<file path="config.mk">
export PLATFORM = ihp-sg13g2
export DESIGN_NAME = ingress_port_arbiter
export DESIGN_NICKNAME = d
export VERILOG_FILES = /design/src/rtl/ingress_port_arbiter.sv
export SDC_FILE = /design/constraint.sdc
export NUM_CORES = 1
export LEC_CHECK = 0
export BUFFER_PORTS_ARGS = -buffer_cell sg13g2_buf_2
export CELL_PAD_IN_SITES_DETAIL_PLACEMENT = 1
export CELL_PAD_IN_SITES_GLOBAL_PLACEMENT = 2
export CORE_UTILIZATION = 34
export CTS_BUF_LIST = sg13g2_buf_4
export CTS_CLUSTER_SIZE = 4
export DETAILED_ROUTE_END_ITERATION = 7
export HOLD_SLACK_MARGIN = 0.12
export PLACE_DENSITY = 0.93
export SETUP_SLACK_MARGIN = 0.1
export SYNTH_ARGS = -nofsm -noshare
export SYNTH_HDL_FRONTEND = slang
export SYNTH_SLANG_ARGS = --single-unit
</file>
<file path="constraint.sdc">
create_clock -name clk -period 1.9 [get_ports clk]
set_clock_uncertainty 0.15 [all_clocks]
set_input_delay 0.095 -clock clk [delete_from_list [all_inputs] [get_ports clk]]
set_output_delay 0.095 -clock clk [all_outputs]
set_load 0.005 [all_outputs]
</file>
<file path="src/rtl/ingress_port_arbiter.sv">
// ingress_port_arbiter
// Four-port round-robin ingress arbiter. Each granted frame descriptor is
// validated; good frames are copied byte-by-byte into the shared data FIFO
// and described in the shared pointer FIFO, while errored and runt frames are
// drained from the port FIFO and discarded.
//
// Optional feature: define INGRESS_DROP_CNT_EN to build the 16-bit saturating
// dropped-frame counter on drop_cnt. Without it drop_cnt is tied to zero.
//
// Handshakes: the port and shared FIFOs have no valid/ready pair. A read
// strobe issued in cycle k returns data during cycle k+1. A write is only
// issued once CHECK has seen enough free space and a non-full pointer FIFO,
// so neither shared FIFO can overflow.
module ingress_port_arbiter #(
    parameter int MIN_LEN = 14
) (
    input  logic        clk,
    input  logic        rstn,
    input  logic [3:0]  port_ptr_empty,
    output logic [3:0]  port_ptr_rd,
    input  logic [63:0] port_ptr_dout,
    output logic [3:0]  port_data_rd,
    input  logic [31:0] port_data_dout,
    output logic        sfifo_wr,
    output logic [7:0]  sfifo_din,
    input  logic [11:0] sfifo_free,
    output logic        ptr_sfifo_wr,
    output logic [19:0] ptr_sfifo_din,
    input  logic        ptr_sfifo_full,
    output logic [15:0] drop_cnt
);

    localparam logic [10:0] MIN_LEN_L = 11'(MIN_LEN);

    typedef enum logic [2:0] {
        IDLE  = 3'd0,
        SEL   = 3'd1,
        DESC  = 3'd2,
        CHECK = 3'd3,
        COPY  = 3'd4,
        DROP  = 3'd5,
        DONE  = 3'd6
    } state_t;

    state_t      state;
    logic [1:0]  rr;        // round-robin start point for the next grant
    logic [1:0]  g;         // port currently granted
    logic [10:0] len;
    logic [3:0]  pre;
    logic        err;
    logic [10:0] cnt;       // data reads still to issue
    logic [1:0]  tail;      // cycles spent in COPY after the last read
    logic        copy_rd_d1;

    logic [1:0]  gnt_idx;
    logic        gnt_any;
    logic [1:0]  cand;
    logic [15:0] desc_g;
    logic [7:0]  byte_g;
    logic        reject;
    logic        space_ok;

    function automatic logic [3:0] onehot(input logic [1:0] idx);
        return 4'b0001 << idx;
    endfunction

    // First non-empty port at or after the round-robin pointer, wrapping 3->0.
    always_comb begin
        gnt_idx = rr;
        gnt_any = 1'b0;
        cand    = rr;
        for (int k = 0; k < 4; k++) begin
            cand = rr + 2'(k);
            if (!gnt_any && !port_ptr_empty[cand]) begin
                gnt_idx = cand;
                gnt_any = 1'b1;
            end
        end
    end

    assign desc_g   = port_ptr_dout[{g, 4'b0000} +: 16];
    assign byte_g   = port_data_dout[{g, 3'b000} +: 8];
    assign reject   = err || (len < MIN_LEN_L);
    assign space_ok = (sfifo_free >= {1'b0, len}) && !ptr_sfifo_full;

    // Frame sequencing: grant, fetch descriptor, validate, then copy or drain.
    always_ff @(posedge clk or negedge rstn) begin
        if (!rstn) begin
            state         <= IDLE;
            rr            <= 2'd0;
            g             <= 2'd0;
            len           <= 11'd0;
            pre           <= 4'd0;
            err           <= 1'b0;
            cnt           <= 11'd0;
            tail          <= 2'd0;
            port_ptr_rd   <= 4'd0;
            port_data_rd  <= 4'd0;
            ptr_sfifo_wr  <= 1'b0;
            ptr_sfifo_din <= 20'd0;
        end else begin
            port_ptr_rd  <= 4'd0;
            ptr_sfifo_wr <= 1'b0;
            case (state)
                IDLE: begin
                    if (gnt_any) begin
                        g           <= gnt_idx;
                        port_ptr_rd <= onehot(gnt_idx);
                        state       <= SEL;
                    end
                end
                SEL: begin
                    state <= DESC;
                end
                DESC: begin
                    len   <= desc_g[10:0];
                    pre   <= desc_g[14:11];
                    err   <= desc_g[15];
                    state <= CHECK;
                end
                CHECK: begin
                    if (reject) begin
                        if (len != 11'd0) begin
                            cnt          <= len;
                            port_data_rd <= onehot(g);
                            state        <= DROP;
                        end else begin
                            state <= DONE;
                        end
                    end else if (space_ok) begin
                        cnt          <= len;
                        tail         <= 2'd0;
                        port_data_rd <= (len != 11'd0) ? onehot(g) : 4'd0;
                        state        <= COPY;
                    end
                end
                COPY: begin
                    if (cnt != 11'd0) begin
                        cnt <= cnt - 11'd1;
                        if (cnt == 11'd1) begin
                            port_data_rd <= 4'd0;
                        end
                    end else begin
                        // The last byte leaves the write pipeline one cycle
                        // after the reads stop; the descriptor follows it.
                        tail <= tail + 2'd1;
                        if (tail == 2'd1) begin
                            ptr_sfifo_wr  <= 1'b1;
                            ptr_sfifo_din <= {pre, onehot(g), 1'b0, len};
                        end
                        if (tail == 2'd2) begin
                            state <= DONE;
                        end
                    end
                end
                DROP: begin
                    if (cnt != 11'd0) begin
                        cnt <= cnt - 11'd1;
                        if (cnt == 11'd1) begin
                            port_data_rd <= 4'd0;
                        end
                    end else begin
                        state <= DONE;
                    end
                end
                DONE: begin
                    rr    <= g + 2'd1;
                    state <= IDLE;
                end
                default: begin
                    state <= IDLE;
                end
            endcase
        end
    end

    // Two-stage copy pipeline: read strobe, then data valid, then write.
    always_ff @(posedge clk or negedge rstn) begin
        if (!rstn) begin
            copy_rd_d1 <= 1'b0;
            sfifo_wr   <= 1'b0;
            sfifo_din  <= 8'd0;
        end else begin
            copy_rd_d1 <= (state == COPY) && (port_data_rd != 4'd0);
            sfifo_wr   <= copy_rd_d1;
            if (copy_rd_d1) begin
                sfifo_din <= byte_g;
            end
        end
    end

`ifdef INGRESS_DROP_CNT_EN
    logic drop_evt;
    assign drop_evt = ((state == CHECK) && reject && (len == 11'd0)) ||
                      ((state == DROP) && (cnt == 11'd0));

    // Saturating count of discarded frames, including zero-length ones.
    always_ff @(posedge clk or negedge rstn) begin
        if (!rstn) begin
            drop_cnt <= 16'd0;
        end else if (drop_evt && (drop_cnt != 16'hFFFF)) begin
            drop_cnt <= drop_cnt + 16'd1;
        end
    end
`else
    assign drop_cnt = 16'd0;
`endif

endmodule

</file>
* After elaboration in Yosys (flattened, before gate mapping) *
Cells that the tools add are included.

word-level totals
  flip-flop bits (word level) = 74
  output and inout bits = 54

operators by class
  $add $sub $neg = 6
  magnitude comparators = 6
  equal/unequal tests = 19
  shift-type cells = 4
  mux-type cells = 44
  bitwise logic cells = 1
  reductions and logical operators = 25

operators by type and width
  cell                                                   number
  variable part select 64 x 7 -> 16 bit                  1
  two-way mux 11 bit                                     4
  two-way mux 4 bit                                      8
  variable part select 32 x 6 -> 8 bit                   1
  one-hot mux 11 bit (2 select lines)                    1
  nonzero test 11 bit                                    2
  two-way mux 3 bit                                      6
  one-hot mux 3 bit (6 select lines)                     1
  two-way mux 2 bit                                      7
  >= comparator 12 x 11 -> 1 bit                         1
  < comparator 2 x 3 -> 1 bit (second input constant)    4
  != test 2 bit (second input constant)                  6
  equality test 11 x 1 -> 1 bit (second input constant)  1
  < comparator 11 x 4 -> 1 bit (second input constant)   1
  two-way mux 1 bit                                      11
  subtractor 11 x 1 -> 11 bit (second input constant)    1
  AND reduction 5 bit                                    2
  equality test 3 bit (second input constant)            3
  binary-select mux 1 bit (select 2 bit)                 4
  one-hot mux 4 bit (2 select lines)                     1
  AND reduction 4 bit                                    2
  left shift 1 x 2 -> 4 bit (first input constant)       2
  adder 2 x 1 -> 2 bit (second input constant)           3
  equality test 3 x 2 -> 1 bit (second input constant)   2
  other kinds (17)                                       30

* Logic depth before layout (Yosys ltp) *
Gate-level depths: netlist (run 1).

  word-level depth = 15
  depth in mapped cells = 11

* Worst setup path before layout (run 1) *
Ideal clock, no wire load.

  path kind = register to register
  from = reg len[9]
  to = reg port_data_rd[0]
  library setup time = 0.122 ns
  arrival = 1.243 ns
  data required time = 1.628 ns
  slack = 0.385 ns
  cell stages (with the launch flop) = 9
  path buffers = 1
  clock period less this slack = 1.515 ns
  cells stage by stage = dfrbpq_1 -> buf_8 -> xor2_1 -> nor3_2 -> nand3b_1 -> a221oi_1 -> nor2_2 -> nor3_2 -> mux2_1

on the way
  word-level cells in the longest chain between the ends = 5

ends and longest elaborated chain
  item                                                                    line  source
  from (decl)                                                             48    logic [10:0] len;
  from (signal assigned)                                                  116   len <= desc_g[10:0];
  branches (longest 5 deep; another with >= comparator 12 x 11 -> 1 bit)  --
  to (signal assigned)                                                    125   port_data_rd <= onehot(g);
  to (signal assigned)                                                    133   port_data_rd <= (len != 11'd0) ? onehot(g) : 4'd0;
  to (decl)                                                               22    output logic [3:0] port_data_rd,

Several ways; the timed one is not identified. The select of a mux whose other input is x is not followed.
A chain may end at the register's enable or synchronous reset.

* Worst setup path in the final report (run 1) *
  from = reg cnt[7]
  to = reg ptr_sfifo_din[3]

on the way
  word-level cells in the longest chain between the ends = 3

ends and longest elaborated chain
  item                           line  source
  from (decl)                    51    logic [10:0] cnt;
  from (signal assigned)         124   cnt <= len;
  from (signal assigned)         131   cnt <= len;
  from (signal assigned)         139   cnt <= cnt - 11'd1;
  nonzero test 11 bit            138   if (cnt != 11'd0) begin
  NOT 1 bit (no line)            --
  AND reduction 3 bit (no line)  --
  to (signal assigned)           149   ptr_sfifo_din <= {pre, onehot(g), 1'b0, len};
  to (decl)                      28    output logic [19:0] ptr_sfifo_din,

Every way passes these cells.

==> results of run 1 <==
-- through the flow --
step | setup WS [ns] | total power, mW | std cells
after floorplan | 0.385 | 4.84 | 421
after global placement | 0.179 | 5.31 | 570
after detailed placement | 0.117 | 5.39 | 570
after CTS | 0.116 | 6.41 | 651
after global routing | 0.0995 | 6.87 | 658
final | 0.184 | 6.52 | 658
-- area by class of cell --
cell class | instances | area share
Multi-Input combinational cell | 259 | 0.339
Clock inverter | 6 | 0.00312
Inverter | 22 | 0.0116
Timing Repair Buffer | 263 | 0.264
Clock buffer | 17 | 0.0236
Sequential cell | 74 | 0.347
Tie cell | 17 | 0.0118
-- layer usage --
layer   wire [um]  vias up  track usage
Metal1          -     1996            -
Metal2      12500     1953        0.229
Metal3       9130      108        0.124
Metal4        900        0      0.00579
Metal5          0        -            0
-- flip-flops by register name, indices dropped and copies added, names as in the netlist, 3 cells and up --
register and count:
sfifo_din 8, port_data_rd 4, pre 4, cnt 11, ptr_sfifo_din 19, port_ptr_rd 4
len 11, state 3
-- power groups by stage --
stage,logic [mW],clock network (mW),registers (mW)
2_1_floorplan,1.84,0,3.00
3_3_place_gp,2.16,0,3.15
3_5_place_dp,2.22,0,3.17
4_1_cts,2.55,0.715,3.15
5_1_grt,2.85,0.794,3.22
6_report,2.64,0.713,3.17
-- critical path, stage by stage (launching register included) --
cell	delay (ns)
dfrbpq_2	0.22
nor4_2	0.19
and2_1	0.14
and3_1	0.14
nand4_1	0.15
or3_2	0.23
buf_4	0.11
buf_2	0.13
mux2_2	0.15
-- final timing paths --
kind,from,to,slack [ns],cells past startpoint
max,cnt[7],ptr_sfifo_din[3],0.18,8
min,sfifo_free[11],tail[0],0.14,6
max reg2reg,cnt[7],ptr_sfifo_din[3],0.18,8
min reg2reg,ptr_sfifo_din[13],ptr_sfifo_din[13],0.15,2
max in group asynchronous,rstn,port_data_rd[2],0.79,4
min in group asynchronous,rstn,len[8],0.29,2
-- placed cells by master (no fill, tap or decap), drive strengths merged --
cell type	count
a21o	5
a21oi	18
a221oi	6
a22oi	6
and2	5
and3	4
buf	223
dfrbpq	74
dlygate4sd3	57
inv	28
mux2	43
mux4	24
nand2	17
nand2b	10
nand3	7
nand3b	3
nand4	4
nor2	32
nor2b	9
nor3	8
nor4	6
o21ai	44
or2	4
or3	1
tielo	17
xor2	3
-- what timing repair did --
action	CTS	global route
pin swaps	0	6
setup buffers	0	8
resized for setup	1	6
endpoints found under the hold margin	49	0
setup endpoints to repair	1	31
hold buffers	58	0
-- cell families after synthesis --
logic type,Yosys count
buffers and inverters,71
and+or+nand+nor,110
DFF,74
muxes,67
xor gates and xnor gates,3
AOI/OAI and AO/OA,79
other,1
==> reports/results.tsv, run 1 <==
metric	value	unit
status	finished, violations left	
violations	fanout limit	
antenna_cells	0	
period_share	0.903	
coreArea	22300	um2
final_antenna_net_count	0	
die_width	187	um
grt_overflow	0	
cts_tree	built	
power.switching	1.84	mW
root_buffer	buf_4	
first_global_vias	4294	
synth_top_cell_by_area	dfrbpq_1	
crit_fanout	6	
setup_tns	0	ns
synth-seq-cells	74	
dp_hpwl	16300	um
drv_cap	0	
syn_area_per_cell	19.3	um2
netlist_top_cells_area	dfrbpq_1, mux4_1, mux2_1	
grt_start_max_net_pins	17	
peakVddDrop	17800	uV
design.die.area	34900	um2
yosys_warnings	1	
synth_compound_area_frac	0.0994	
placed_cell_area	9160	um2
initial_utilization	0.351	
die_h	187	um
grt_pass1_wl	33300	um
synth_top_area_frac	0.463	
tightest_slew	0.431	ns
cp-end-kind	register	
cp-start-kind	register	
regArea	3630	um2
setup_violations	0	
synth-simple-area-share	0.129	
maxSlewHeadroom	0.828	
rows	39	
final_area	10500	um2
clkSinkCount	74	
drive_gt1_frac	0.304	
yosys.area_share.xor_xnor	0.00556	
arrival	1.74	ns
antenna_found_initial	0	
p_sw_frac	0.283	
min_path_type	primary input to register	
post-route-util	0.469	
num_vias	4057	
grt_usage	0.0868	
pin_count	169	
netlist_instances	405	
internal-power	4.68	mW
first_pass_iters	4	
rsz0062_at_grt	false	
synth_seq_area_share	0.463	
drv_fanout	1	
drt_first_iter_violations	256	
htreeDepth	4	
hold_viol	0	
layout.nets	769	
fillers	1515	
drv_slew	0	
power_frac_seq	0.486	
routabilityCongestion	0.595	
drt-total-wl	22500	um
clkPwrFrac	0.109	
synth_common_cells	dfrbpq_1, o21ai_1, mux2_1, buf_1, nor2_1	
cts_buffer_depth	2	
multiInputGateArea	3550	um2
muxShareOfSynthArea	0.218	
path_class	register to register	
synthDistinctLibCells	34	
wl_per_cell	34.2	um
power_frac_comb	0.405	
clock_latency	0.29	ns
syn_area	7830	um2
port_buffers	151	
period_needed	1.72	ns
yosysMostFrequentCell	dfrbpq_1	
n_tap_cell	0	
crit_required	1.92	ns
synth_ff_type	dfrbpq_1	
fmax	583	MHz
clk_pin_slew	0.05	ns
drc	0	
p_per_area	623	nW/um2
cts_inserted_buffers	17	
synth_comb_area_leader	multiplexers	
hold_slack	0.144	ns
leakage	746	nW
area_growth	33.6	%
viasPerCell	6.17	
(Power assumes the default switching activity.)
==> run 2: changes to the inputs <==
--- a/config.mk
+++ b/config.mk
@@ -6,14 +6,14 @@
 export NUM_CORES = 1
 export LEC_CHECK = 0
 export BUFFER_PORTS_ARGS = -buffer_cell sg13g2_buf_2
-export CELL_PAD_IN_SITES_DETAIL_PLACEMENT = 1
-export CELL_PAD_IN_SITES_GLOBAL_PLACEMENT = 2
-export CORE_UTILIZATION = 34
+export CORE_MARGIN = 30
+export CORE_UTILIZATION = 47
 export CTS_BUF_LIST = sg13g2_buf_4
 export CTS_CLUSTER_SIZE = 4
 export DETAILED_ROUTE_END_ITERATION = 7
 export HOLD_SLACK_MARGIN = 0.12
-export PLACE_DENSITY = 0.93
+export MAX_ROUTING_LAYER = Metal4
+export PLACE_DENSITY = 0.86
 export SETUP_SLACK_MARGIN = 0.1
 export SYNTH_ARGS = -nofsm -noshare
 export SYNTH_HDL_FRONTEND = slang
==> run 2 against run 1 <==
Compared with the run above: the run still ends with fanout limit unresolved; non-clock buffer count shrank 6; fmax shrank 1.1%; sequential power is essentially flat; register-to-register slack lost 0.02 ns; sequential share of layout area grew 0.23 points; wire length shrank 0.38%; hold slack lost 0.0023 ns; clock power shrank 2.9%; die area grew 2.5%.
==> reports/results.tsv, run 2 (same netlist as run 1, synthesis figures left out) <==
metric	value	unit	change
status	finished, violations left		
violations	fanout limit		
routabilityCongestion	0.806		+35%
fillers	780		-49%
clk_pin_slew	0.04	ns	about the same
cp_slowest_cell	dfrbpq_1		
grt_overflow	0		unchanged
cts_buffer_depth	2		unchanged
drc	0		unchanged
crit_fanout	8		+2
drv_cap	0		unchanged
drt-total-wl	22400	um	-0.38%
min_path_type	register to register		
drv_slew	0		unchanged
setup_violations	0		unchanged
r2r-end	cnt[7]		
clkSinkCount	74		unchanged
dp_hpwl	17500	um	+7.6%
fmax	577	MHz	-1.1%
placed_cells	565		-0.88%
period_share	0.913		+0.00970
die_width	189	um	+1.2%
first_pass_iters	4		unchanged
largestRegisters	ptr_sfifo_din (19), cnt (11), len (11)		
pin_count	169		unchanged
rows	34		-13%
antenna_found_initial	0		unchanged
rr_startpoint	len[6]		
viasPerCell	6.30		+2.2%
crit_top_cell	o21ai_1		
drive_gt1_frac	0.294		-0.00947
placed_cell_area	9090	um2	-0.77%
drt_first_iter_violations	264		+3.1%
crit_path_end	cnt[7]		
grt_pass1_wl	32600	um	-2.0%
tightest_slew	0.459	ns	+0.0285 ns
power_frac_comb	0.400		-0.005
p_sw_frac	0.278		-0.00483
layout.nets	763		-0.78%
path_class	register to register		
power.switching	1.78	mW	-3.4%
num_vias	4109		+1.3%
cts_inserted_buffers	17		unchanged
wl_per_cell	34.4	um	+0.54%
reg2reg_slack	0.17	ns	-0.02 ns
maxSlewHeadroom	0.817		-0.0114
cp-start-kind	register		
crit_path_cell_trace	nor4_2, nand4_1, o21ai_1, nor2_1, o21ai_1, buf_2, buf_1, or2_1, o21ai_1		
port_buffers	151		unchanged
path_depth	9		+1
peakVddDrop	5060	uV	-72%
antenna_cells	0		unchanged
final_area	10400	um2	-0.80%
initial_utilization	0.474		+0.122
final_cell_mix	buf_2, dfrbpq_1, dlygate4sd3_1		
cts_tree	built		
setup_tns	0	ns	unchanged
clkPwrFrac	0.108		about the same
power_frac_seq	0.492		+0.006
die_h	189	um	+1.2%
grt_usage	0.115		+0.0283
p_per_area	618	nW/um2	-0.90%
max_stage_delay	0.25	ns	+0.02 ns
cp-end-kind	register		
internal-power	4.63	mW	-1.0%
n_tap_cell	0		unchanged
hold_viol	0		unchanged
root_buffer	buf_4		
arrival	1.76	ns	+0.02 ns
final_antenna_net_count	0		unchanged
path_delay_family	simple AND/OR/NAND/NOR gates		
top_register	ptr_sfifo_din		
leakage	469	nW	-37%
largest_reg_flops	19		unchanged
clock_latency	0.29	ns	about the same
cp_num_buf_inv	2		unchanged
finalNonFillerCells	652		-0.91%
final_common_cell	buf_2		
coreArea	16500	um2	-26%
crit_start	len[6]		
period_needed	1.73	ns	+0.0184 ns
first_global_vias	4204		-2.1%
rsz0062_at_grt	true		
grt_start_max_net_pins	17		unchanged
area_growth	32.6	%	
design.die.area	35800	um2	+2.5%
htreeDepth	4		unchanged
drv_fanout	1		unchanged
crit_required	1.92	ns	about the same
worstRegToRegCells	9		+1
==> run 2: power by group through the flow <==
| stage | combinational, mW | sequential (mW) | clock, mW |
|---|---|---|---|
| final | 2.57 | 3.15 | 0.692 |
| after global routing | 2.74 | 3.19 | 0.759 |
| after CTS | 2.49 | 3.15 | 0.697 |
| after detailed placement | 2.17 | 3.17 | 0 |
| after global placement | 2.09 | 3.15 | 0 |
| after floorplan | 1.84 | 3.00 | 0 |
==> run 2: metrics by stage <==
stage                     power, mW  hold slack [ns]   util  setup slack (ns)
after floorplan                4.84           0.0411      -             0.385
after global placement         5.23           0.0462  0.550             0.243
after detailed placement       5.35           0.0490  0.550             0.113
after CTS                      6.34            0.127  0.625             0.122
after global routing           6.69            0.143  0.628            0.0398
final                          6.41            0.142  0.628             0.166
==> run 2: area by class of cell <==
cell class / count / area (um2) / share of cell area
multi-input combinational: 259 / 3540 / 0.341
sequential: 74 / 3630 / 0.349
tie: 17 / 123 / 0.0119
timing repair buffer: 257 / 2690 / 0.260
clock inverter: 6 / 32.7 / 0.00315
clock buffer: 17 / 247 / 0.0238
inverter: 22 / 122 / 0.0117
==> run 2: what timing repair did <==
| action | 4_1_cts | 5_1_grt |
|---|---|---|
| hold buffers | 59 | 1 |
| setup buffers | 0 | 5 |
| endpoints found under the hold margin | 51 | 2 |
| gates resized for setup | 0 | 4 |
| pin swaps | 1 | 2 |
| setup endpoints to repair | 2 | 26 |
==> run 2: routing by layer <==
layer | track usage | vias to the layer above | routed length (um)
Metal1 | - | 1985 | -
Metal2 | 0.212 | 1902 | 11600
Metal3 | 0.126 | 222 | 9490
Metal4 | 0.00506 | 0 | 1390
Metal5 | - | - | 0
==> run 2: worst min-delay path by stage <==
stage / from / end / slack [ns] / cells after the start
after global routing: sfifo_free[10] / state[2] / 0.14 / 5
after floorplan: rstn / cnt[0] / 0.04 / 0
after CTS: sfifo_free[10] / state[2] / 0.13 / 5
final: ptr_sfifo_din[15] / ptr_sfifo_din[15] / 0.14 / 2
after detailed placement: copy_rd_d1 / sfifo_wr / 0.05 / 0
after global placement: copy_rd_d1 / sfifo_wr / 0.05 / 0
==> run 2: worst reg2reg max path, delay by kind of cell, from the launching register on <==
family,cells,stage delay [ns]
simple gates,4,0.58
compound gates,3,0.34
buf+inv,2,0.30
flops,1,0.25
==> run 3: changes to the inputs <==
--- a/config.mk
+++ b/config.mk
@@ -14,6 +14,7 @@
 export HOLD_SLACK_MARGIN = 0.12
 export MAX_ROUTING_LAYER = Metal4
 export PLACE_DENSITY = 0.86
+export RECOVER_POWER = 100
 export SETUP_SLACK_MARGIN = 0.1
 export SYNTH_ARGS = -nofsm -noshare
 export SYNTH_HDL_FRONTEND = slang
==> run 3 against run 2 <==
Compared with the run above: the run still ends with fanout limit unresolved; non-clock buffer count did not move; register-to-register slack got worse by 0.06 ns; sequential power barely moved; largest cell class unchanged; die area did not move; worst setup slack got worse by 0.056 ns; fmax fell by 3.1%; total power fell by 0.61%; global-route usage did not move; final cell count did not move; sequential share of layout area rose by 0.33 points.
==> reports/results.tsv, run 3 (same netlist as run 1, synthesis figures left out) <==
metric	value	unit	change
crit_required	1.92	ns	about the same
die_h	189	um	unchanged
antenna_cells	0		unchanged
crit_start	g[1]		
whs_path_depth	2		unchanged
design.die.area	35800	um2	unchanged
first_pass_iters	4		unchanged
p_per_area	620	nW/um2	+0.33%
grt_pass1_wl	32600	um	unchanged
period_share	0.942		+0.0293
drv_cap	0		unchanged
tightest_slew	0.452	ns	-0.00688 ns
maxSlewHeadroom	0.820		+0.00274
drive_gt1_frac	0.221		-0.0736
cp-start-kind	register		
dp_hpwl	17500	um	unchanged
dp_slack	0.113	ns	unchanged
num_vias	4127		+0.44%
finalNonFillerCells	652		unchanged
setup_violations	0		unchanged
drt_first_iter_violations	303		+15%
final_cell_mix	buf_2, buf_1, dfrbpq_1		
peakVddDrop	4310	uV	-15%
drc	0		unchanged
initial_utilization	0.474		unchanged
coreArea	16500	um2	unchanged
cts_inserted_buffers	17		unchanged
setup_tns	0	ns	unchanged
hold_viol	0		unchanged
power_frac_seq	0.494		+0.002
fillers	802		+2.8%
clkSinkCount	74		unchanged
rows	34		unchanged
internal-power	4.59	mW	-0.84%
power	6.37	mW	-0.61%
pin_count	169		unchanged
top_register	ptr_sfifo_din		
largestRegisters	ptr_sfifo_din (19), cnt (11), len (11)		
grt_usage	0.115		unchanged
arrival	1.81	ns	+0.05 ns
clk_pin_slew	0.04	ns	about the same
clkPwrFrac	0.109		about the same
power_frac_comb	0.396		-0.004
max_stage_delay	0.41	ns	+0.16 ns
layout.nets	763		unchanged
htreeDepth	4		unchanged
die_width	189	um	unchanged
cp_slowest_cell	dlygate4sd3_1		
final_common_cell	buf_2		
power.switching	1.78	mW	about the same
grt_overflow	0		unchanged
status	finished, violations left		
cts_buffer_depth	2		unchanged
drv_slew	0		unchanged
hp-start	ptr_sfifo_din[15]		
antenna_found_initial	0		unchanged
multiInputGateArea	3520	um2	-0.41%
n_tap_cell	0		unchanged
rr_startpoint	g[1]		
drt-total-wl	22500	um	+0.16%
rsz0062_at_grt	true		
regArea	3630	um2	unchanged
worstRegToRegCells	4		-5
leakage	469	nW	about the same
period_needed	1.79	ns	+0.0557 ns
drv_fanout	1		unchanged
path_class	register to register		
fin_ws	0.110	ns	-0.0557 ns
root_buffer	buf_4		
min_path_type	register to register		
routabilityCongestion	0.806		unchanged
cts_tree	built		
area_growth	31.3	%	
crit_path_cell_trace	buf_1, mux4_1, dlygate4sd3_1, mux2_1		
viasPerCell	6.33		+0.44%
fmax	559	MHz	-3.1%
cp-end-kind	register		
final_antenna_net_count	0		unchanged
grt_start_max_net_pins	17		unchanged
largest_reg_flops	19		unchanged
p_sw_frac	0.279		+0.00162
first_global_vias	4204		unchanged
wl_per_cell	34.5	um	+0.16%
clock_latency	0.29	ns	about the same
port_buffers	151		unchanged
placed_cells	565		unchanged
violations	fanout limit		
crit_fanout	7		-1
==> run 3: changes by cell type in the layout (fill, tap and decap cells not counted) <==
| cell | delta |
|---|---|
| buf_1 | +46 |
| buf_2 | -46 |
| nor2_1 | +1 |
| nor2_2 | -1 |
| nor4_1 | +1 |
| nor4_2 | -1 |
==> run 3: final timing paths <==
| kind | end | slack [ns] |
|---|---|---|
| setup / recovery | len[9] | 0.11 |
| hold / removal | ptr_sfifo_din[15] | 0.14 |
| setup reg to reg | len[9] | 0.11 |
| hold reg to reg | ptr_sfifo_din[15] | 0.14 |
| max in group asynchronous | port_ptr_rd[1] | 0.80 |
| min in group asynchronous | ptr_sfifo_din[5] | 0.23 |
==> run 3: cell type report <==
cell class,instances,share of cell area
Tie cell,17,0.0120
Inverter,22,0.0118
Timing Repair Buffer,257,0.254
Sequential cell,74,0.353
Multi-Input combinational cell,259,0.343
Clock buffer,17,0.0240
Clock inverter,6,0.00318
==> run 3: repair_timing <==
| action | 4_1_cts | 5_1_grt |
|---|---|---|
| gates cloned | 0 | 0 |
| pin swaps | 1 | 2 |
| endpoints found under the setup margin | 2 | 26 |
| hold buffers | 59 | 1 |
| hold endpoints to repair | 51 | 2 |
| gates resized for setup | 0 | 4 |
| setup buffers | 0 | 5 |
==> run 3: routing by layer <==
| layer | vias to the layer above | routed length [um] | global-route usage | share of wire |
|---|---|---|---|---|
| Metal3 | 209 | 9520 | 0.126 | 0.42 |
| Metal2 | 1934 | 11600 | 0.212 | 0.52 |
| Metal1 | 1984 | - | - | - |
| Metal5 | - | 0 | - | 0 |
| Metal4 | 0 | 1340 | 0.00506 | 0.059 |
==> run 3: power groups by stage <==
| stage | Clock [mW] | Sequential (mW) | Combinational [mW] |
|---|---|---|---|
| floorplan | 0 | 3.00 | 1.84 |
| global placement | 0 | 3.15 | 2.09 |
| detailed placement | 0 | 3.17 | 2.17 |
| CTS | 0.697 | 3.15 | 2.49 |
| global route | 0.759 | 3.19 | 2.70 |
| finish | 0.696 | 3.15 | 2.53 |
==> run 3: worst max-delay path, delay by kind of cell (launching register included) <==
kind	cells	cell delay, ns
mux	2	0.46
buf+inv	2	0.77
flops	1	0.30
==> run 3: through the flow <==
stage               hold slack (ns)  instance area, um2  utilization
finish                        0.140               10300        0.622
global route                  0.163               10300        0.622
CTS                           0.127               10300        0.625
detailed placement           0.0490                9090        0.550
global placement             0.0462                9090        0.550
floorplan                    0.0411                7950            -
